Note: the PDK is modified. The flow below ran on IHP SG13G2 with a modified .lib file, in which the cells' delays, pin capacitances and power were randomly rescaled. The results are therefore not those of the original IHP SG13G2. The other PDK files (.lef, .gds, wire RC) are unchanged.

**src/rtl/color_pkg.sv**
```systemverilog
// Shared codes for the colour-sensor emulator: filter/scale pin encodings,
// scale multipliers and the output-phase state type.
package color_pkg;

    localparam logic [1:0] FILT_RED   = 2'd0;
    localparam logic [1:0] FILT_BLUE  = 2'd1;
    localparam logic [1:0] FILT_CLEAR = 2'd2;
    localparam logic [1:0] FILT_GREEN = 2'd3;

    // Scale codes are {s0,s1}
    localparam logic [1:0] SCALE_OFF = 2'b00;
    localparam logic [1:0] SCALE_2   = 2'b10;
    localparam logic [1:0] SCALE_20  = 2'b01;
    localparam logic [1:0] SCALE_100 = 2'b11;

    localparam int MULT_2   = 50;
    localparam int MULT_20  = 5;
    localparam int MULT_100 = 1;

    typedef enum logic [1:0] {
        ST_OFF  = 2'd0,
        ST_LOW  = 2'd1,
        ST_HIGH = 2'd2
    } state_t;

endpackage

```
**src/rtl/color_hp_scaler.sv**
```systemverilog
// Selects the programmed half-period for the active filter and scales it by
// the output-frequency multiplier; a base of zero is treated as one.
module color_hp_scaler
    import color_pkg::*;
#(
    parameter int HP_W = 24
) (
    input  logic [3:0][HP_W-1:0] hp_regs_i,
    input  logic [1:0]           filt_i,
    input  logic [1:0]           scale_i,
    output logic [HP_W+5:0]      eff_hp_o
);

    logic [HP_W-1:0] base_sel;
    logic [HP_W+5:0] base_ext;

    always_comb begin
        base_sel = hp_regs_i[filt_i];
        base_ext = {6'd0, base_sel};
        if (base_sel == '0) begin
            base_ext = (HP_W+6)'(1);
        end
        // Six extra bits cover x50 of a full-scale base without overflow.
        case (scale_i)
            SCALE_2:  eff_hp_o = (base_ext << 5) + (base_ext << 4) + (base_ext << 1);
            SCALE_20: eff_hp_o = (base_ext << 2) + base_ext;
            default:  eff_hp_o = base_ext;
        endcase
    end

endmodule

```
**src/rtl/color_freq_emulator.sv**
```systemverilog
// TCS3200-style light-to-frequency emulator: square wave with per-filter
// programmable half-periods, scaled by the S0/S1 pins and gated by power-down.
module color_freq_emulator
    import color_pkg::*;
#(
    parameter int HP_W       = 24,
    parameter int DEFAULT_HP = 500
) (
    input  logic            clk,
    input  logic            reset,
    input  logic            s0,
    input  logic            s1,
    input  logic            s2,
    input  logic            s3,
    input  logic            wr_en,
    input  logic [1:0]      wr_sel,
    input  logic [HP_W-1:0] wr_data,
    output logic            freq_out,
    output logic            rise_stb,
    output logic            active
);

    localparam int EFF_W = HP_W + 6;

    state_t                state_q, state_d;
    logic [EFF_W-1:0]      cnt_q, cnt_d;
    logic                  rise_q, rise_d;
    logic [3:0][HP_W-1:0]  hp_q, hp_d;
    logic [EFF_W-1:0]      eff_hp;
    logic [1:0]            scale;
    logic [1:0]            filt;

    assign scale = {s0, s1};
    assign filt  = {s3, s2};

    color_hp_scaler #(
        .HP_W (HP_W)
    ) u_scaler (
        .hp_regs_i (hp_q),
        .filt_i    (filt),
        .scale_i   (scale),
        .eff_hp_o  (eff_hp)
    );

    // A write racing a reload is safe: the reload reads hp_q, the write lands in hp_d.
    always_comb begin
        hp_d = hp_q;
        if (wr_en) begin
            hp_d[wr_sel] = wr_data;
        end
    end

    always_ff @(posedge clk) begin
        if (reset) begin
            state_q <= ST_OFF;
            cnt_q   <= '0;
            rise_q  <= 1'b0;
            hp_q    <= {4{HP_W'(DEFAULT_HP)}};
        end else begin
            state_q <= state_d;
            cnt_q   <= cnt_d;
            rise_q  <= rise_d;
            hp_q    <= hp_d;
        end
    end

    always_comb begin
        state_d = state_q;
        cnt_d   = cnt_q;
        rise_d  = 1'b0;
        case (state_q)
            ST_OFF: begin
                cnt_d = '0;
                if (scale != SCALE_OFF) begin
                    state_d = ST_LOW;
                    cnt_d   = eff_hp - EFF_W'(1);
                end
            end
            ST_LOW, ST_HIGH: begin
                if (scale == SCALE_OFF) begin
                    state_d = ST_OFF;
                    cnt_d   = '0;
                end else if (cnt_q == '0) begin
                    // Filter/scale are only consulted here, so phases never glitch.
                    state_d = (state_q == ST_LOW) ? ST_HIGH : ST_LOW;
                    rise_d  = (state_q == ST_LOW);
                    cnt_d   = eff_hp - EFF_W'(1);
                end else begin
                    cnt_d = cnt_q - EFF_W'(1);
                end
            end
            default: begin
                state_d = ST_OFF;
                cnt_d   = '0;
            end
        endcase
    end

    always_comb begin
        freq_out = (state_q == ST_HIGH);
        rise_stb = rise_q;
        active   = (state_q != ST_OFF);
    end

endmodule

```
**config.mk**
```make
export PLATFORM = ihp-sg13g2
export DESIGN_NAME = color_freq_emulator
export DESIGN_NICKNAME = d
export VERILOG_FILES = /design/src/rtl/color_pkg.sv /design/src/rtl/color_hp_scaler.sv /design/src/rtl/color_freq_emulator.sv
export SDC_FILE = /design/constraint.sdc
export NUM_CORES = 1
export LEC_CHECK = 0
export ABC_AREA = 0
export BUFFER_PORTS_ARGS = -buffer_cell sg13g2_buf_4
export CAP_MARGIN = 40
export CORE_MARGIN = 25
export CORE_UTILIZATION = 37
export DETAILED_ROUTE_END_ITERATION = 8
export LIB_FILES = /design/modified/sg13g2_stdcell_typ_1p20V_25C.lib
export PLACE_DENSITY = 0.66
export SYNTH_ARGS = -nofsm -noshare
export SYNTH_HDL_FRONTEND = slang
export SYNTH_SLANG_ARGS = --single-unit
```
**constraint.sdc**
```tcl
create_clock -name clk -period 3 [get_ports clk]
set_input_delay 0.45 -clock clk [delete_from_list [all_inputs] [get_ports clk]]
set_output_delay 0.45 -clock clk [all_outputs]
set_load 0.02 [all_outputs]
```
**ihp-sg13g2_excerpts/config.mk**
```make
# Excerpt of ihp-sg13g2/config.mk
# The design's config.mk overrides what is set with ?=.
export DONT_USE_CELLS += \
sg13g2_lgcp_1 \
sg13g2_sighold \
sg13g2_slgcp_1 \
sg13g2_dfrbp_2
export MIN_ROUTING_LAYER    ?= Metal2
export MAX_ROUTING_LAYER    ?= Metal5
```
**ihp-sg13g2_excerpts/tech.lef**
```lef
# Excerpt of ihp-sg13g2/lef/sg13g2_tech.lef
LAYER Metal1
  TYPE ROUTING ;
  DIRECTION HORIZONTAL ;
  PITCH 0.42 ;
  WIDTH 0.16 ;
END Metal1
LAYER Metal2
  TYPE ROUTING ;
  DIRECTION VERTICAL ;
  PITCH 0.48 ;
  WIDTH 0.20 ;
END Metal2
LAYER Metal3
  TYPE ROUTING ;
  DIRECTION HORIZONTAL ;
  PITCH 0.42 ;
  WIDTH 0.20 ;
END Metal3
LAYER Metal4
  TYPE ROUTING ;
  DIRECTION VERTICAL ;
  PITCH 0.48 ;
  WIDTH 0.20 ;
END Metal4
LAYER Metal5
  TYPE ROUTING ;
  DIRECTION HORIZONTAL ;
  PITCH 0.42 ;
  WIDTH 0.20 ;
END Metal5
# Excerpt of ihp-sg13g2/lef/sg13g2_stdcell.lef
SITE CoreSite
  CLASS CORE ;
  SIZE 0.48 BY 3.78 ;
END CoreSite
```
**ihp-sg13g2_excerpts/setRC.tcl**
```tcl
# Excerpt of ihp-sg13g2/setRC.tcl
# Resistance in kohm and capacitance in pF, per um of wire. Final timing uses extracted values instead.
set_layer_rc -layer Metal2 -resistance 2.53519E-03 -capacitance 1.69121E-04
set_layer_rc -layer Metal3 -resistance 1.54329E-03 -capacitance 1.82832E-04
set_layer_rc -layer Metal4 -resistance 6.31424E-04 -capacitance 1.66454E-04
set_layer_rc -layer Metal5 -resistance 6.84051E-04 -capacitance 8.57431E-05
set_wire_rc -signal -resistance 2.07259E-03 -capacitance 1.73072E-04
set_wire_rc -clock -resistance 2.48603E-03 -capacitance 1.44812E-04
```
**ihp-sg13g2_excerpts/modified/cells.lib**
```liberty
/* modified .lib: these are not the original PDK's values */
/* Excerpt of the modified library that the flow read. Cells: for some kinds of gate, the type with
   the most instances after synthesis of the first run. Some cells of the worst setup path after
   synthesis of the first run are included. Delay tables are given for some arcs of that path, cut
   to the rows and columns near its slews and loads. Where several tables fit an arc's edges, the
   slowest sets its delay; tables that set no delay on this path are left out. The other tables are
   samples, cut to their first index points. Everything else is left out. */
/* /design/modified/sg13g2_stdcell_typ_1p20V_25C.lib (modified) */
library (sg13g2_stdcell_typ_1p20V_25C) {
  delay_model : table_lookup;
  capacitive_load_unit (1,pf);
  leakage_power_unit : "1pW";
  time_unit : "1ns";
  voltage_unit : "1V";
  nom_voltage : 1.2;
  power_lut_template (POWER_7x7ds1) {
    variable_1 : input_transition_time;
    variable_2 : total_output_net_capacitance;
  }
  lu_table_template (TIMING_DELAY_7x7ds1) {
    variable_1 : input_net_transition;
    variable_2 : total_output_net_capacitance;
  }
  power_lut_template (passive_POWER_7x1ds1) {
    variable_1 : input_transition_time;
  }
  cell (sg13g2_a21o_1) {
    area : 12.7008;
    pin (X) {
      direction : "output";
      function : "((A1*A2)+B1)";
      timing () {
        related_pin : "A2";
        timing_sense : positive_unate;
        timing_type : combinational;
        when : "!B1";
        cell_rise (TIMING_DELAY_7x7ds1) {
          index_1 ("0.0186, 0.0966");
          index_2 ("0.001, 0.0234");
          values ( \
            "0.0736811, 0.135092", \
            "0.102583, 0.164362" \
          );
        }
      }
    }
    pin (A1) {
      direction : "input";
      capacitance : 0.00309804;
      rise_capacitance : 0.00308938;
      fall_capacitance : 0.00310672;
    }
    pin (A2) {
      direction : "input";
      capacitance : 0.00320037;
      rise_capacitance : 0.00325058;
      fall_capacitance : 0.00315014;
    }
    pin (B1) {
      direction : "input";
      capacitance : 0.00300006;
      rise_capacitance : 0.00307339;
      fall_capacitance : 0.00292673;
    }
  }
  cell (sg13g2_a21oi_1) {
    area : 9.072;
    cell_leakage_power : 207.203;
    pin (Y) {
      direction : "output";
      function : "!((A1*A2)+B1)";
      internal_power () {
        related_pin : "B1";
        rise_power (POWER_7x7ds1) {
          index_1 ("0.0186, 0.0966, 0.174");
          index_2 ("0.001, 0.0234");
          values ( \
            "0.00167563, 0.00200996", \
            "0.00163122, 0.00182401", \
            "0.00174628, 0.00176681" \
          );
        }
      }
    }
    pin (A1) {
      direction : "input";
      capacitance : 0.00343587;
      rise_capacitance : 0.00340395;
      fall_capacitance : 0.00346779;
    }
    pin (A2) {
      direction : "input";
      capacitance : 0.00347642;
      rise_capacitance : 0.00352923;
      fall_capacitance : 0.0034236;
    }
    pin (B1) {
      direction : "input";
      capacitance : 0.00328125;
      rise_capacitance : 0.00336163;
      fall_capacitance : 0.00320088;
    }
  }
  cell (sg13g2_a221oi_1) {
    area : 14.5152;
    pin (Y) {
      direction : "output";
      function : "!((A1*A2)+(B1*B2)+C1)";
      timing () {
        related_pin : "B1";
        timing_sense : negative_unate;
        timing_type : combinational;
        when : "(A1 * !A2 * B2 * !C1)";
        cell_fall (TIMING_DELAY_7x7ds1) {
          index_1 ("0.0186, 0.0966, 0.174, 0.3294");
          index_2 ("0.001, 0.0234");
          values ( \
            "0.0397579, 0.122272", \
            "0.0671946, 0.159094", \
            "0.0846596, 0.191591", \
            "0.108986, 0.243362" \
          );
        }
      }
    }
    pin (A1) {
      direction : "input";
      capacitance : 0.00338187;
      rise_capacitance : 0.00335302;
      fall_capacitance : 0.00341071;
    }
    pin (A2) {
      direction : "input";
      capacitance : 0.00342282;
      rise_capacitance : 0.00347787;
      fall_capacitance : 0.00336778;
    }
    pin (B1) {
      direction : "input";
      capacitance : 0.00333396;
      rise_capacitance : 0.00332448;
      fall_capacitance : 0.00334345;
    }
    pin (B2) {
      direction : "input";
      capacitance : 0.00344347;
      rise_capacitance : 0.00351718;
      fall_capacitance : 0.00336977;
    }
    pin (C1) {
      direction : "input";
      capacitance : 0.00325573;
      rise_capacitance : 0.00334404;
      fall_capacitance : 0.00316741;
    }
  }
  cell (sg13g2_and2_1) {
    area : 9.072;
    cell_leakage_power : 174.765;
    pin (X) {
      direction : "output";
      function : "(A*B)";
      timing () {
        related_pin : "B";
        timing_sense : positive_unate;
        timing_type : combinational;
        cell_rise (TIMING_DELAY_7x7ds1) {
          index_1 ("0.174, 0.3294");
          index_2 ("0.001, 0.0234, 0.039");
          values ( \
            "0.100745, 0.158826, 0.194662", \
            "0.125676, 0.185827, 0.221599" \
          );
        }
      }
    }
    pin (A) {
      direction : "input";
      capacitance : 0.00195777;
      rise_capacitance : 0.00195916;
      fall_capacitance : 0.00195637;
    }
    pin (B) {
      direction : "input";
      capacitance : 0.00195281;
      rise_capacitance : 0.00199391;
      fall_capacitance : 0.00191171;
    }
  }
  cell (sg13g2_buf_1) {
    area : 7.2576;
    cell_leakage_power : 179.817;
    pin (X) {
      direction : "output";
      function : "A";
      timing () {
        related_pin : "A";
        timing_sense : positive_unate;
        timing_type : combinational;
        cell_rise (TIMING_DELAY_7x7ds1) {
          index_1 ("0.0186, 0.0966, 0.174");
          index_2 ("0.001, 0.0234");
          values ( \
            "0.0601381, 0.139531", \
            "0.100399, 0.180566", \
            "0.125583, 0.206643" \
          );
        }
      }
    }
    pin (A) {
      direction : "input";
      capacitance : 0.00221812;
      rise_capacitance : 0.00224688;
      fall_capacitance : 0.00218937;
    }
  }
  cell (sg13g2_dfrbpq_1) {
    area : 48.9888;
    cell_leakage_power : 469.675;
    pin (Q) {
      direction : "output";
      function : "IQ";
      timing () {
        related_pin : "CLK";
        timing_sense : non_unate;
        timing_type : rising_edge;
        cell_rise (TIMING_DELAY_7x7ds1) {
          index_1 ("0.0186, 0.0966, 0.174");
          index_2 ("0.001, 0.0234, 0.039");
          values ( \
            "0.167254, 0.237065, 0.283413", \
            "0.207455, 0.277881, 0.324353", \
            "0.234921, 0.305218, 0.351678" \
          );
        }
      }
    }
    pin (CLK) {
      direction : "input";
      capacitance : 0.00304665;
      rise_capacitance : 0.00326629;
      fall_capacitance : 0.0027904;
      internal_power () {
        rise_power (passive_POWER_7x1ds1) {
          index_1 ("0.0186, 0.0966, 0.174");
          values ( \
            "0.00950025, 0.00916803, 0.00919073" \
          );
        }
      }
    }
    pin (D) {
      direction : "input";
      capacitance : 0.00156158;
      rise_capacitance : 0.00155048;
      fall_capacitance : 0.00157269;
    }
    pin (RESET_B) {
      direction : "input";
      capacitance : 0.00559533;
      rise_capacitance : 0.00560625;
      fall_capacitance : 0.00558622;
    }
    ff (IQ,IQN) {
      clear : "RESET_B'";
      clocked_on : "CLK";
      next_state : "D";
    }
  }
  cell (sg13g2_inv_1) {
    area : 5.4432;
    cell_leakage_power : 64.2633;
    pin (Y) {
      direction : "output";
      function : "!(A)";
      timing () {
        related_pin : "A";
        timing_sense : negative_unate;
        timing_type : combinational;
        cell_rise (TIMING_DELAY_7x7ds1) {
          index_1 ("0.0186, 0.0966");
          index_2 ("0.001, 0.0234, 0.039");
          values ( \
            "0.024472, 0.101027, 0.152483", \
            "0.0474017, 0.151581, 0.205087" \
          );
        }
      }
    }
    pin (A) {
      direction : "input";
      capacitance : 0.00321154;
      rise_capacitance : 0.0032695;
      fall_capacitance : 0.0031536;
    }
  }
  cell (sg13g2_mux2_1) {
    area : 18.144;
    cell_leakage_power : 433.557;
    pin (X) {
      direction : "output";
      function : "(!S*A0)+(S*A1)";
    }
    pin (A0) {
      direction : "input";
      capacitance : 0.00280836;
      rise_capacitance : 0.00285124;
      fall_capacitance : 0.00276546;
    }
    pin (A1) {
      direction : "input";
      capacitance : 0.00291346;
      rise_capacitance : 0.00295617;
      fall_capacitance : 0.00287074;
    }
    pin (S) {
      direction : "input";
      capacitance : 0.00510081;
      rise_capacitance : 0.00514756;
      fall_capacitance : 0.00505407;
    }
  }
  cell (sg13g2_mux4_1) {
    area : 38.1024;
    pin (X) {
      direction : "output";
      function : "(A0*(!S0*!S1))+(A1*(S0*!S1))+(A2*(!S0*S1))+(A3*(S0*S1))";
      timing () {
        related_pin : "S0";
        timing_sense : negative_unate;
        timing_type : combinational;
        when : "(A2 * !A3 * S1)";
        cell_fall (TIMING_DELAY_7x7ds1) {
          index_1 ("0.0186, 0.0966, 0.174");
          index_2 ("0.001, 0.0234");
          values ( \
            "0.130539, 0.184772", \
            "0.157067, 0.211205", \
            "0.173989, 0.228068" \
          );
        }
      }
    }
    pin (A0) {
      direction : "input";
      capacitance : 0.00281022;
      rise_capacitance : 0.00285414;
      fall_capacitance : 0.00276631;
    }
    pin (A1) {
      direction : "input";
      capacitance : 0.00278734;
      rise_capacitance : 0.00282856;
      fall_capacitance : 0.00274613;
    }
    pin (A2) {
      direction : "input";
      capacitance : 0.00280886;
      rise_capacitance : 0.00285103;
      fall_capacitance : 0.00276669;
    }
    pin (A3) {
      direction : "input";
      capacitance : 0.00287124;
      rise_capacitance : 0.00291222;
      fall_capacitance : 0.00283024;
    }
    pin (S0) {
      direction : "input";
      capacitance : 0.00833127;
      rise_capacitance : 0.00992897;
      fall_capacitance : 0.00673357;
    }
    pin (S1) {
      direction : "input";
      capacitance : 0.00506823;
      rise_capacitance : 0.00512403;
      fall_capacitance : 0.00501243;
    }
  }
  cell (sg13g2_nand2_1) {
    area : 7.2576;
    cell_leakage_power : 76.3709;
    pin (Y) {
      direction : "output";
      function : "!(A*B)";
      timing () {
        related_pin : "A";
        timing_sense : negative_unate;
        timing_type : combinational;
        cell_rise (TIMING_DELAY_7x7ds1) {
          index_1 ("0.0186, 0.0966");
          index_2 ("0.001, 0.0234");
          values ( \
            "0.01772, 0.067751", \
            "0.0340904, 0.10102" \
          );
        }
      }
      internal_power () {
        related_pin : "B";
        rise_power (POWER_7x7ds1) {
          index_1 ("0.0186, 0.0966");
          index_2 ("0.001, 0.0234");
          values ( \
            "0.00132352, 0.00142363", \
            "0.00122002, 0.00133127" \
          );
        }
      }
    }
    pin (A) {
      direction : "input";
      capacitance : 0.00294365;
      rise_capacitance : 0.00298619;
      fall_capacitance : 0.0029011;
    }
    pin (B) {
      direction : "input";
      capacitance : 0.00303768;
      rise_capacitance : 0.00315795;
      fall_capacitance : 0.0029174;
    }
  }
  cell (sg13g2_nor2_1) {
    area : 7.2576;
    cell_leakage_power : 99.5082;
    pin (Y) {
      direction : "output";
      function : "!(A+B)";
    }
    pin (A) {
      direction : "input";
      capacitance : 0.00349678;
      rise_capacitance : 0.00346401;
      fall_capacitance : 0.00352956;
    }
    pin (B) {
      direction : "input";
      capacitance : 0.00335692;
      rise_capacitance : 0.00344169;
      fall_capacitance : 0.00327214;
    }
  }
  cell (sg13g2_nor4_2) {
    area : 21.7728;
    pin (Y) {
      direction : "output";
      function : "!(A+B+C+D)";
      timing () {
        related_pin : "B";
        timing_sense : negative_unate;
        timing_type : combinational;
        cell_rise (TIMING_DELAY_7x7ds1) {
          index_1 ("0.0186, 0.0966, 0.174");
          index_2 ("0.001, 0.0468, 0.078");
          values ( \
            "0.11917, 0.426954, 0.63361", \
            "0.147585, 0.456857, 0.663926", \
            "0.166078, 0.480639, 0.688146" \
          );
        }
      }
    }
    pin (A) {
      direction : "input";
      capacitance : 0.00662271;
      rise_capacitance : 0.0065462;
      fall_capacitance : 0.00669921;
    }
    pin (B) {
      direction : "input";
      capacitance : 0.00657473;
      rise_capacitance : 0.00655478;
      fall_capacitance : 0.00659467;
    }
    pin (C) {
      direction : "input";
      capacitance : 0.00652287;
      rise_capacitance : 0.00655517;
      fall_capacitance : 0.00649057;
    }
    pin (D) {
      direction : "input";
      capacitance : 0.00636407;
      rise_capacitance : 0.00657648;
      fall_capacitance : 0.00615165;
    }
  }
  cell (sg13g2_o21ai_1) {
    area : 9.072;
    cell_leakage_power : 205.157;
    pin (Y) {
      direction : "output";
      function : "!((A1+A2)*B1)";
      timing () {
        related_pin : "B1";
        timing_sense : negative_unate;
        timing_type : combinational;
        when : "(!A1 * A2)";
        cell_fall (TIMING_DELAY_7x7ds1) {
          index_1 ("0.0186, 0.0966");
          index_2 ("0.001, 0.0234, 0.039");
          values ( \
            "0.0326698, 0.1342, 0.202963", \
            "0.054911, 0.176448, 0.246246" \
          );
        }
      }
    }
    pin (A1) {
      direction : "input";
      capacitance : 0.0032704;
      rise_capacitance : 0.00336025;
      fall_capacitance : 0.00318055;
    }
    pin (A2) {
      direction : "input";
      capacitance : 0.00324038;
      rise_capacitance : 0.00342171;
      fall_capacitance : 0.00305905;
    }
    pin (B1) {
      direction : "input";
      capacitance : 0.00311334;
      rise_capacitance : 0.00320063;
      fall_capacitance : 0.00302605;
    }
  }
  cell (sg13g2_or2_1) {
    area : 9.072;
    cell_leakage_power : 199.917;
    pin (X) {
      direction : "output";
      function : "(A+B)";
      timing () {
        related_pin : "A";
        timing_sense : positive_unate;
        timing_type : combinational;
        cell_rise (TIMING_DELAY_7x7ds1) {
          index_1 ("0.0186, 0.0966");
          index_2 ("0.001, 0.0234");
          values ( \
            "0.045657, 0.0990962", \
            "0.0757596, 0.129623" \
          );
        }
      }
    }
    pin (A) {
      direction : "input";
      capacitance : 0.00209844;
      rise_capacitance : 0.00209041;
      fall_capacitance : 0.00210646;
    }
    pin (B) {
      direction : "input";
      capacitance : 0.00195255;
      rise_capacitance : 0.00199662;
      fall_capacitance : 0.00190848;
    }
  }
  cell (sg13g2_tiehi) {
    area : 7.2576;
    cell_leakage_power : 110.326;
    pin (L_HI) {
      direction : "output";
      function : "1";
    }
  }
  cell (sg13g2_xnor2_1) {
    area : 14.5152;
    cell_leakage_power : 177.238;
    pin (Y) {
      direction : "output";
      function : "!(A^B)";
      timing () {
        related_pin : "A";
        timing_sense : non_unate;
        timing_type : combinational;
        cell_rise (TIMING_DELAY_7x7ds1) {
          index_1 ("0.0186, 0.0966, 0.174");
          index_2 ("0.001, 0.0234");
          values ( \
            "0.0576599, 0.1976", \
            "0.0868541, 0.231698", \
            "0.10499, 0.261149" \
          );
        }
      }
    }
    pin (A) {
      direction : "input";
      capacitance : 0.00449743;
      rise_capacitance : 0.00452398;
      fall_capacitance : 0.00447088;
    }
    pin (B) {
      direction : "input";
      capacitance : 0.00407065;
      rise_capacitance : 0.00408769;
      fall_capacitance : 0.00405361;
    }
  }
}
```
(results with the modified .lib)
Use of the excerpt's cells after synthesis of the first run
{"cell": "nand2_1", "count": 340, "total_area_um2": 2467.6}
{"cell": "a21oi_1", "count": 178, "total_area_um2": 1614.8}
{"cell": "o21ai_1", "count": 171, "total_area_um2": 1551.3}
{"cell": "buf_1", "count": 163, "total_area_um2": 1183.0}
{"cell": "nor2_1", "count": 147, "total_area_um2": 1066.9}
{"cell": "dfrbpq_1", "count": 129, "total_area_um2": 6319.6}
{"cell": "xnor2_1", "count": 68, "total_area_um2": 987.0}
{"cell": "a221oi_1", "count": 55, "total_area_um2": 798.3}
{"cell": "a21o_1", "count": 40, "total_area_um2": 508.0}
{"cell": "and2_1", "count": 38, "total_area_um2": 344.7}
{"cell": "inv_1", "count": 38, "total_area_um2": 206.8}
{"cell": "mux2_1", "count": 31, "total_area_um2": 562.5}
{"cell": "mux4_1", "count": 26, "total_area_um2": 990.7}
{"cell": "or2_1", "count": 25, "total_area_um2": 226.8}
{"cell": "nor4_2", "count": 12, "total_area_um2": 261.3}
{"cell": "tiehi", "count": 1, "total_area_um2": 7.3}
{"cell": "types not in the excerpt (21)", "count": 468, "total_area_um2": 5403.5}
{"cell": "total", "count": 1930, "total_area_um2": 24500.1}

Cell delays on the worst setup path before layout of the first run
Ideal clock, no wire load.
{"block": "synth_path_start", "kind": "input to register", "port_arrival_ns": 0.4500}
{"cell": "buf_8", "pins": "A->X", "edges": "rise->rise", "in_slew_ns": 0.0000, "fanout": 2, "load_pF": 0.0340, "arc_delay_ns": 0.0722, "t_out_ns": 0.5222}
{"cell": "buf_16", "pins": "A->X", "edges": "rise->rise", "in_slew_ns": 0.0357, "fanout": 10, "load_pF": 0.1064, "arc_delay_ns": 0.1030, "t_out_ns": 0.6253}
{"cell": "mux4_1", "pins": "S0->X", "edges": "rise->fall", "in_slew_ns": 0.0493, "fanout": 1, "load_pF": 0.0082, "arc_delay_ns": 0.1585, "t_out_ns": 0.7838}
{"cell": "buf_8", "pins": "A->X", "edges": "fall->fall", "in_slew_ns": 0.0366, "fanout": 3, "load_pF": 0.0274, "arc_delay_ns": 0.0979, "t_out_ns": 0.8817}
{"cell": "buf_16", "pins": "A->X", "edges": "fall->fall", "in_slew_ns": 0.0319, "fanout": 10, "load_pF": 0.0399, "arc_delay_ns": 0.0924, "t_out_ns": 0.9742}
{"cell": "o21ai_1", "pins": "A1->Y", "edges": "fall->rise", "in_slew_ns": 0.0289, "fanout": 2, "load_pF": 0.0068, "arc_delay_ns": 0.1187, "t_out_ns": 1.0929}
{"cell": "a221oi_1", "pins": "B1->Y", "edges": "rise->fall", "in_slew_ns": 0.1120, "fanout": 1, "load_pF": 0.0035, "arc_delay_ns": 0.0811, "t_out_ns": 1.1740}
{"cell": "buf_4", "pins": "A->X", "edges": "fall->fall", "in_slew_ns": 0.0704, "fanout": 5, "load_pF": 0.0132, "arc_delay_ns": 0.1159, "t_out_ns": 1.2900}
{"cell": "o21ai_1", "pins": "A2->Y", "edges": "fall->rise", "in_slew_ns": 0.0326, "fanout": 1, "load_pF": 0.0038, "arc_delay_ns": 0.0894, "t_out_ns": 1.3793}
{"cell": "buf_4", "pins": "A->X", "edges": "rise->rise", "in_slew_ns": 0.0812, "fanout": 8, "load_pF": 0.0219, "arc_delay_ns": 0.1472, "t_out_ns": 1.5265}
{"cell": "a21o_1", "pins": "A2->X", "edges": "rise->rise", "in_slew_ns": 0.0499, "fanout": 1, "load_pF": 0.0022, "arc_delay_ns": 0.0887, "t_out_ns": 1.6152}
{"cell": "buf_1", "pins": "A->X", "edges": "rise->rise", "in_slew_ns": 0.0227, "fanout": 4, "load_pF": 0.0121, "arc_delay_ns": 0.1017, "t_out_ns": 1.7169}
{"cell": "a221oi_1", "pins": "A1->Y", "edges": "rise->fall", "in_slew_ns": 0.0714, "fanout": 1, "load_pF": 0.0067, "arc_delay_ns": 0.0890, "t_out_ns": 1.8059}
{"cell": "nor4_2", "pins": "A->Y", "edges": "fall->rise", "in_slew_ns": 0.0803, "fanout": 7, "load_pF": 0.0218, "arc_delay_ns": 0.2869, "t_out_ns": 2.0927}
{"cell": "and2_1", "pins": "B->X", "edges": "rise->rise", "in_slew_ns": 0.2718, "fanout": 1, "load_pF": 0.0022, "arc_delay_ns": 0.1198, "t_out_ns": 2.2125}
{"cell": "buf_1", "pins": "A->X", "edges": "rise->rise", "in_slew_ns": 0.0250, "fanout": 2, "load_pF": 0.0087, "arc_delay_ns": 0.0909, "t_out_ns": 2.3034}
{"cell": "mux2_1", "pins": "S->X", "edges": "rise->fall", "in_slew_ns": 0.0553, "fanout": 2, "load_pF": 0.0067, "arc_delay_ns": 0.1146, "t_out_ns": 2.4180}
{"cell": "o21ai_1", "pins": "A1->Y", "edges": "fall->rise", "in_slew_ns": 0.0311, "fanout": 1, "load_pF": 0.0026, "arc_delay_ns": 0.0888, "t_out_ns": 2.5067}
{"cell": "nor2b_1", "pins": "B_N->Y", "edges": "rise->rise", "in_slew_ns": 0.0694, "fanout": 1, "load_pF": 0.0032, "arc_delay_ns": 0.1194, "t_out_ns": 2.6262}
{"cell": "o21ai_1", "pins": "B1->Y", "edges": "rise->fall", "in_slew_ns": 0.0536, "fanout": 3, "load_pF": 0.0122, "arc_delay_ns": 0.0980, "t_out_ns": 2.7242}
{"cell": "nor4_2", "pins": "B->Y", "edges": "fall->rise", "in_slew_ns": 0.1003, "fanout": 2, "load_pF": 0.0067, "arc_delay_ns": 0.1870, "t_out_ns": 2.9112}
{"cell": "a21oi_1", "pins": "A2->Y", "edges": "rise->fall", "in_slew_ns": 0.1365, "fanout": 1, "load_pF": 0.0034, "arc_delay_ns": 0.0820, "t_out_ns": 2.9932}
{"cell": "a21oi_1", "pins": "A2->Y", "edges": "fall->rise", "in_slew_ns": 0.0469, "fanout": 1, "load_pF": 0.0016, "arc_delay_ns": 0.0596, "t_out_ns": 3.0527}
{"block": "synth_capture", "arrival_ns": 3.0527, "required_ns": 2.8688, "setup_slack_ns": -0.1839}

(results with the modified .lib)
==> impl_metrics.json, run 1 <==
{
  "status": "finished with violations",
  "violations": "fanout limit",
  "ys_seq_area_share_pct": 25.8,
  "drt_pass1_iterations": 5,
  "yosys_warnings": 1,
  "fmax_mhz": 345,
  "min_period_ns": 2.90,
  "worst_slack_ns": 0.100,
  "gp_congestion": 0.518,
  "hp-class": "in2reg",
  "ir_drop_uv": 2810,
  "worstPathMaxFanout": 7,
  "grt_pass1_wl_mm": 96.6,
  "grt_pass1_vias": 14800,
  "syn_avg_cell_area_um2": 12.7,
  "core-area_mm2": 0.0650,
  "yosysMostFrequentCell": "nand2_1",
  "synthCells": 1930,
  "internal_power_w": 0.00387,
  "fin_crit_sh_pct": 96.7,
  "syn_area_mm2": 0.0245,
  "synth_common_cells": "nand2_1, a21oi_1, o21ai_1",
  "cp.required_ns": 3.34,
  "grt_start_max_net_pins": 17,
  "cts.clk_slew.worst_paths_ns": 0.05,
  "clock_sinks": 129,
  "hold_buffers": 0,
  "drv_fanout": 1,
  "tap_cells": 0,
  "worstSetupPathType": "in2reg",
  "grt_overflow": 0,
  "cpPeakStageDelay_ns": 0.23,
  "drt_iter0_drc": 1059,
  "rsz0062_at_grt": "true",
  "fillers": 4052,
  "p_sw_share_pct": 29.2,
  "dp_slack_ns": -0.578,
  "crit_slowest_cell": "nor4_2",
  "tns_ns": 0,
  "dp_hpwl_mm": 48.6,
  "vias_per_cell": 6.18,
  "postPlaceCellArea_mm2": 0.0278,
  "comb_power_share_pct": 22.9,
  "relSlewSlack_pct": 80.2,
  "slew_viol_final": 0,
  "cts_tree": "done",
  "final_layout_size_suffix_gt1_share_pct": 9.16,
  "rows": 67,
  "powerDensity_mw_per_mm2": 183,
  "wl_per_cell_um": 25.1,
  "synth_cell_type_count": 37,
  "dieArea_mm2": 0.0945,
  "fin_nets": 2489,
  "leakage_nw": 4250,
  "hold_viol_final": 0,
  "num_vias": 15200,
  "power_frac_clock_pct": 38.5,
  "wl_metal4_mm": 3.41,
  "cap_violations": 0,
  "fin_skew_ns": 0.0295,
  "antenna_found_initial": 0,
  "grt_use_total_pct": 8.45,
  "metal3_length_mm": 27.8,
  "finalSetupViolCount": 0,
  "power.switching_w": 0.00160,
  "crit_chain": "buf_8 -> buf_16 -> buf_1 -> mux4_1 -> nor4_2 -> and4_2 -> a221oi_1 -> a21o_1 -> a21oi_2 -> a221oi_1 -> buf_8 -> a21oi_2 -> buf_1 -> buf_1 -> nor4_1 -> o21ai_1 -> nand3_1 -> o21ai_1 -> nand3_1 -> o21ai_1 -> a21oi_1",
  "critPathLaunchType": "input pin",
  "io_pins": 36,
  "ys_dominant_reg_cell": "dfrbpq_1",
  "routed_wl_mm": 61.7,
  "final_util_pct": 45.9,
  "die_h_um": 307,
  "cts_root_buffer": "buf_8",
  "yosysTopAreaCell": "dfrbpq_1",
  "htree_levels": 5,
  "route.layer.metal2.wl_mm": 30.3,
  "n_antenna_cell": 0,
  "seqPwrFrac_pct": 38.6,
  "syn_to_final_growth_pct": 21.9,
  "start_util_pct": 37.7,
  "highest_layer": "Metal5",
  "timing.hold.ws_ns": 0.150,
  "io_buffers": 35,
  "ff2ff_setup_slack_ns": 0.12,
  "ant_nets": 0,
  "cp.arrival_ns": 3.24,
  "ys_top_cells_by_area": "dfrbpq_1, nand2_1, a21oi_1",
  "ys_ff_latch": 129,
  "clockBufferDepth": 3,
  "synth_top_area_share_pct": 25.8,
  "cts_buffers": 49,
  "die_x_um": 307,
  "tightestPinTransition_ns": 0.496,
  "fin_area_mm2": 0.0299,
  "drc": 0,
  "cp-end-kind": "register",
  "clk_latency_ns": 0.48
}
timing repair:
item,CTS,global route
pin swaps,3,44
setup endpoints to repair,6,25
gates resized for setup,4,49
setup buffers,1,38
registers in the layout, summed over array words and instances, names as in the netlist:
signal    flops
hp_q         96
state_q       2
cnt_q        30
rise_stb      1
cells by family (layout without fill, tap and decap cells):
kind of cell	Yosys count	after routing	share of synthesized area (%)
flip-flops	129	129	25.8
other	1	129	0.0296
AND/OR/NAND/NOR	865	865	30.4
AO/OA/AOI/OAI	489	489	20.3
multiplexers	57	57	6.34
XOR/XNOR	96	96	5.69
buffers and inverters	293	690	11.4
metrics by stage:
stage               instances  total power, W
floorplan                2058         0.00296
global placement         2365         0.00329
detailed placement       2366         0.00332
CTS                      2417         0.00543
global route             2455         0.00572
finish                   2455         0.00547
cell usage in the layout (no fill, tap or decap), types with 26 or more instances in the layout:
master,n
a21o_1,40
and2_1,38
mux4_1,26
buf_1,474
o21ai_1,171
buf_8,59
mux2_1,31
nor2_1,144
tiehi,129
nand3_1,102
nand2_1,340
dfrbpq_1,126
a22oi_1,41
nor3_1,32
xnor2_1,68
a21oi_1,173
buf_2,50
nand2b_1,35
a221oi_1,55
buf_4,43
xor2_1,28
inv_1,38
area by class of cell:
cell class,count,area [µm²],share of cell area [%]
Timing Repair Buffer,598,5360,17.9
Multi-Input combinational cell,1507,15500,51.9
Inverter,42,238,0.796
Tie cell,129,936,3.14
Sequential cell,129,6330,21.2
Clock inverter,1,5.44,0.0182
Clock buffer,49,1500,5.04
path summary, 6_finish.rpt:
check	start	end	cells after the start
min	wr_data[16]	hp_q[88]$_SDFFE_PP0P_	3
min reg2reg	hp_q[72]$_SDFFE_PP0P_	hp_q[72]$_SDFFE_PP0P_	2
max	s3	cnt_q[20]$_SDFF_PP0_	21
max reg2reg	hp_q[31]$_SDFFE_PP1P_	cnt_q[20]$_SDFF_PP0_	18
critical path, delay by kind of cell:
family	cells	cell delay, ns
buffers and inverters	6	0.63
AO/OA/AOI/OAI	9	1.16
multiplexers	1	0.19
AND/OR/NAND/NOR	5	0.78
routing by layer:
layer,vias up,GRT usage (%)
Metal5,-,0
Metal4,12,0.417
Metal3,560,14.1
Metal2,6906,19.9
Metal1,7701,-
power by group through the flow:
| stage | Combinational, W | Clock (W) | Sequential (W) |
|---|---|---|---|
| floorplan | 0.000844 | 0 | 0.00211 |
| global placement | 0.00116 | 0 | 0.00213 |
| detailed placement | 0.00119 | 0 | 0.00213 |
| CTS | 0.00120 | 0.00212 | 0.00211 |
| global route | 0.00139 | 0.00221 | 0.00212 |
| finish | 0.00125 | 0.00211 | 0.00211 |
No activity file was read; power rests on OpenSTA's default activity.
==> run 2: changes to the inputs <==
Settings changed: PLACE_DENSITY 0.66 to 0.64.
Clock period 3 ns to 3.29 ns, I/O delays scaled along.
(results with the modified .lib)
==> run 2 against run 1 <==
  * The run still ends with fanout limit unresolved
  * Combinational power decreased by 14%
  * Core utilization decreased by 1.4 points
  * Clock power decreased by 10%
  * Final cell count decreased by 3.3%
  * Clock skew decreased by 0.015 ns
  * Setup slack improved by 0.10 ns
  * Critical path type unchanged
  * Largest power group unchanged
  * Highest routed layer unchanged
==> impl_metrics.json, run 2 (same netlist as run 1, synthesis figures left out) <==
{
  "status": "finished with violations",
  "violations": "fanout limit",
  "grt_pass1_wl_mm": 94.8,
  "finalSetupViolCount": 0,
  "fillers": 4134,
  "fin_crit_sh_pct": 93.9,
  "ir_drop_uv": 3070,
  "grt_start_max_net_pins": 17,
  "dieArea_mm2": 0.0945,
  "critPathLaunchType": "input pin",
  "final_layout_size_suffix_gt1_share_pct": 8.05,
  "relSlewSlack_pct": 76.9,
  "cp-end-kind": "register",
  "io_buffers": 35,
  "largest_reg_flops": 96,
  "worstSetupPathType": "in2reg",
  "timing.hold.ws_ns": 0.218,
  "tightestPinTransition_ns": 0.580,
  "clockBufferDepth": 3,
  "hold_end": "hp_q[63]$_SDFFE_PP0P_",
  "top_regs": "hp_q (96), cnt_q (30), state_q (2)",
  "fin_skew_ns": 0.0148,
  "final_common_cell": "buf_1",
  "rows": 67,
  "drc": 0,
  "htree_levels": 5,
  "place_inst": 2308,
  "die_h_um": 307,
  "syn_to_final_growth_pct": 18.1,
  "grt_use_total_pct": 8.29,
  "fmax_mhz": 324,
  "powerDensity_mw_per_mm2": 170,
  "ant_nets": 0,
  "wl_per_cell_um": 25.3,
  "drt_pass1_iterations": 5,
  "start_util_pct": 37.7,
  "cts.clk_slew.worst_paths_ns": 0.04,
  "io_pins": 36,
  "hp-class": "in2reg",
  "cts_root_buffer": "buf_8",
  "hold_depth": 3,
  "routed_wl_mm": 60.0,
  "hold_viol_final": 0,
  "r2r_cells": 19,
  "clock_sinks": 129,
  "cts_tree": "done",
  "drv_fanout": 1,
  "leakage_nw": 4330,
  "antenna_found_initial": 0,
  "grt_overflow": 0,
  "n_antenna_cell": 0,
  "hp-start": "wr_data[15]",
  "reg2reg_from": "hp_q[2]$_SDFFE_PP1P_",
  "gp_congestion": 0.492,
  "worstPathMaxFanout": 8,
  "grt_pass1_vias": 14700,
  "cp.arrival_ns": 3.41,
  "worstReg2RegEnd": "cnt_q[22]$_SDFF_PP0_",
  "slew_viol_final": 0,
  "cp.required_ns": 3.61,
  "fin_nets": 2408,
  "stdcell_count": 2374,
  "min_period_ns": 3.09,
  "die_x_um": 307,
  "cts_buffers": 49,
  "hold_buffers": 0,
  "tap_cells": 0,
  "cap_violations": 0,
  "layout_common_cells": "buf_1, nand2_1, a21oi_1",
  "clk_latency_ns": 0.47,
  "drt_iter0_drc": 972,
  "vias_per_cell": 6.30,
  "core-area_mm2": 0.0650,
  "dp_hpwl_mm": 48.0,
  "ff2ff_setup_slack_ns": 0.29,
  "num_vias": 15000,
  "top_register": "hp_q"
}
## run 2: worst max-delay path by stage
stage	start	cells after the start	endpoint	slack [ns]
4_1_cts	s3	19	cnt_q[19]$_SDFF_PP0_	0.22
5_1_grt	s3	21	cnt_q[19]$_SDFF_PP0_	-0.03
3_5_place_dp	s3	20	cnt_q[27]$_SDFF_PP0_	-0.27
2_1_floorplan	s3	23	cnt_q[22]$_SDFF_PP0_	0.06
3_3_place_gp	s3	20	cnt_q[27]$_SDFF_PP0_	-0.23
6_report	s3	21	cnt_q[19]$_SDFF_PP0_	0.20
## run 2: area by class of cell
type / instances / area (µm²) / share of cell area, %
multi-input cells: 1507 / 15400 / 53.2
flip-flops and latches: 129 / 6320 / 21.8
repair buffers: 517 / 4560 / 15.7
clock buffers: 49 / 1500 / 5.20
tie cells: 129 / 936 / 3.24
inverters: 42 / 236 / 0.815
clock inverters: 1 / 5.44 / 0.0188
## run 2: power breakdown
part	internal [W]	switching, W
registers	0.00189	0.0000388
clock network	0.00123	0.000670
logic	0.000383	0.000700
total	0.00350	0.00141
## run 2: layer usage
metal / GRT usage, % / routed length [µm]
Metal5: 0 / 146
Metal4: 0.304 / 2910
Metal3: 14.1 / 28000
Metal2: 19.3 / 28900
## run 2: repair_timing
item,CTS,global route
endpoints found under the setup margin,0,7
gates resized for setup,0,8
endpoints found under the hold margin,0,0
setup buffers,0,16
## run 2: critical path: stages
cell      delay (ns)
buf_4           0.12
buf_8           0.14
buf_8           0.10
mux4_1          0.19
xor2_1          0.25
buf_1           0.16
o21ai_1         0.07
a221oi_1        0.13
o21ai_1         0.10
a21o_1          0.13
a221oi_1        0.12
buf_8           0.15
buf_1           0.16
a21oi_2         0.10
nor3_2          0.16
xnor2_1         0.17
a21oi_1         0.10
nor4_2          0.18
nand4_1         0.14
xor2_1          0.14
o21ai_1         0.09
## run 2: through the flow
step | setup slack [ns] | instance area [µm²] | setup TNS, ns | total power, W | util (%)
6_report | 0.200 | 28900 | 0 | 0.00491 | 44.5
5_1_grt | -0.0264 | 28900 | -0.0535 | 0.00515 | 44.5
4_1_cts | 0.224 | 28800 | 0 | 0.00491 | 44.3
3_5_place_dp | -0.274 | 27300 | -2.73 | 0.00300 | 41.9
3_3_place_gp | -0.226 | 27300 | -1.89 | 0.00297 | 41.9
2_1_floorplan | 0.0626 | 25400 | 0 | 0.00269 | -
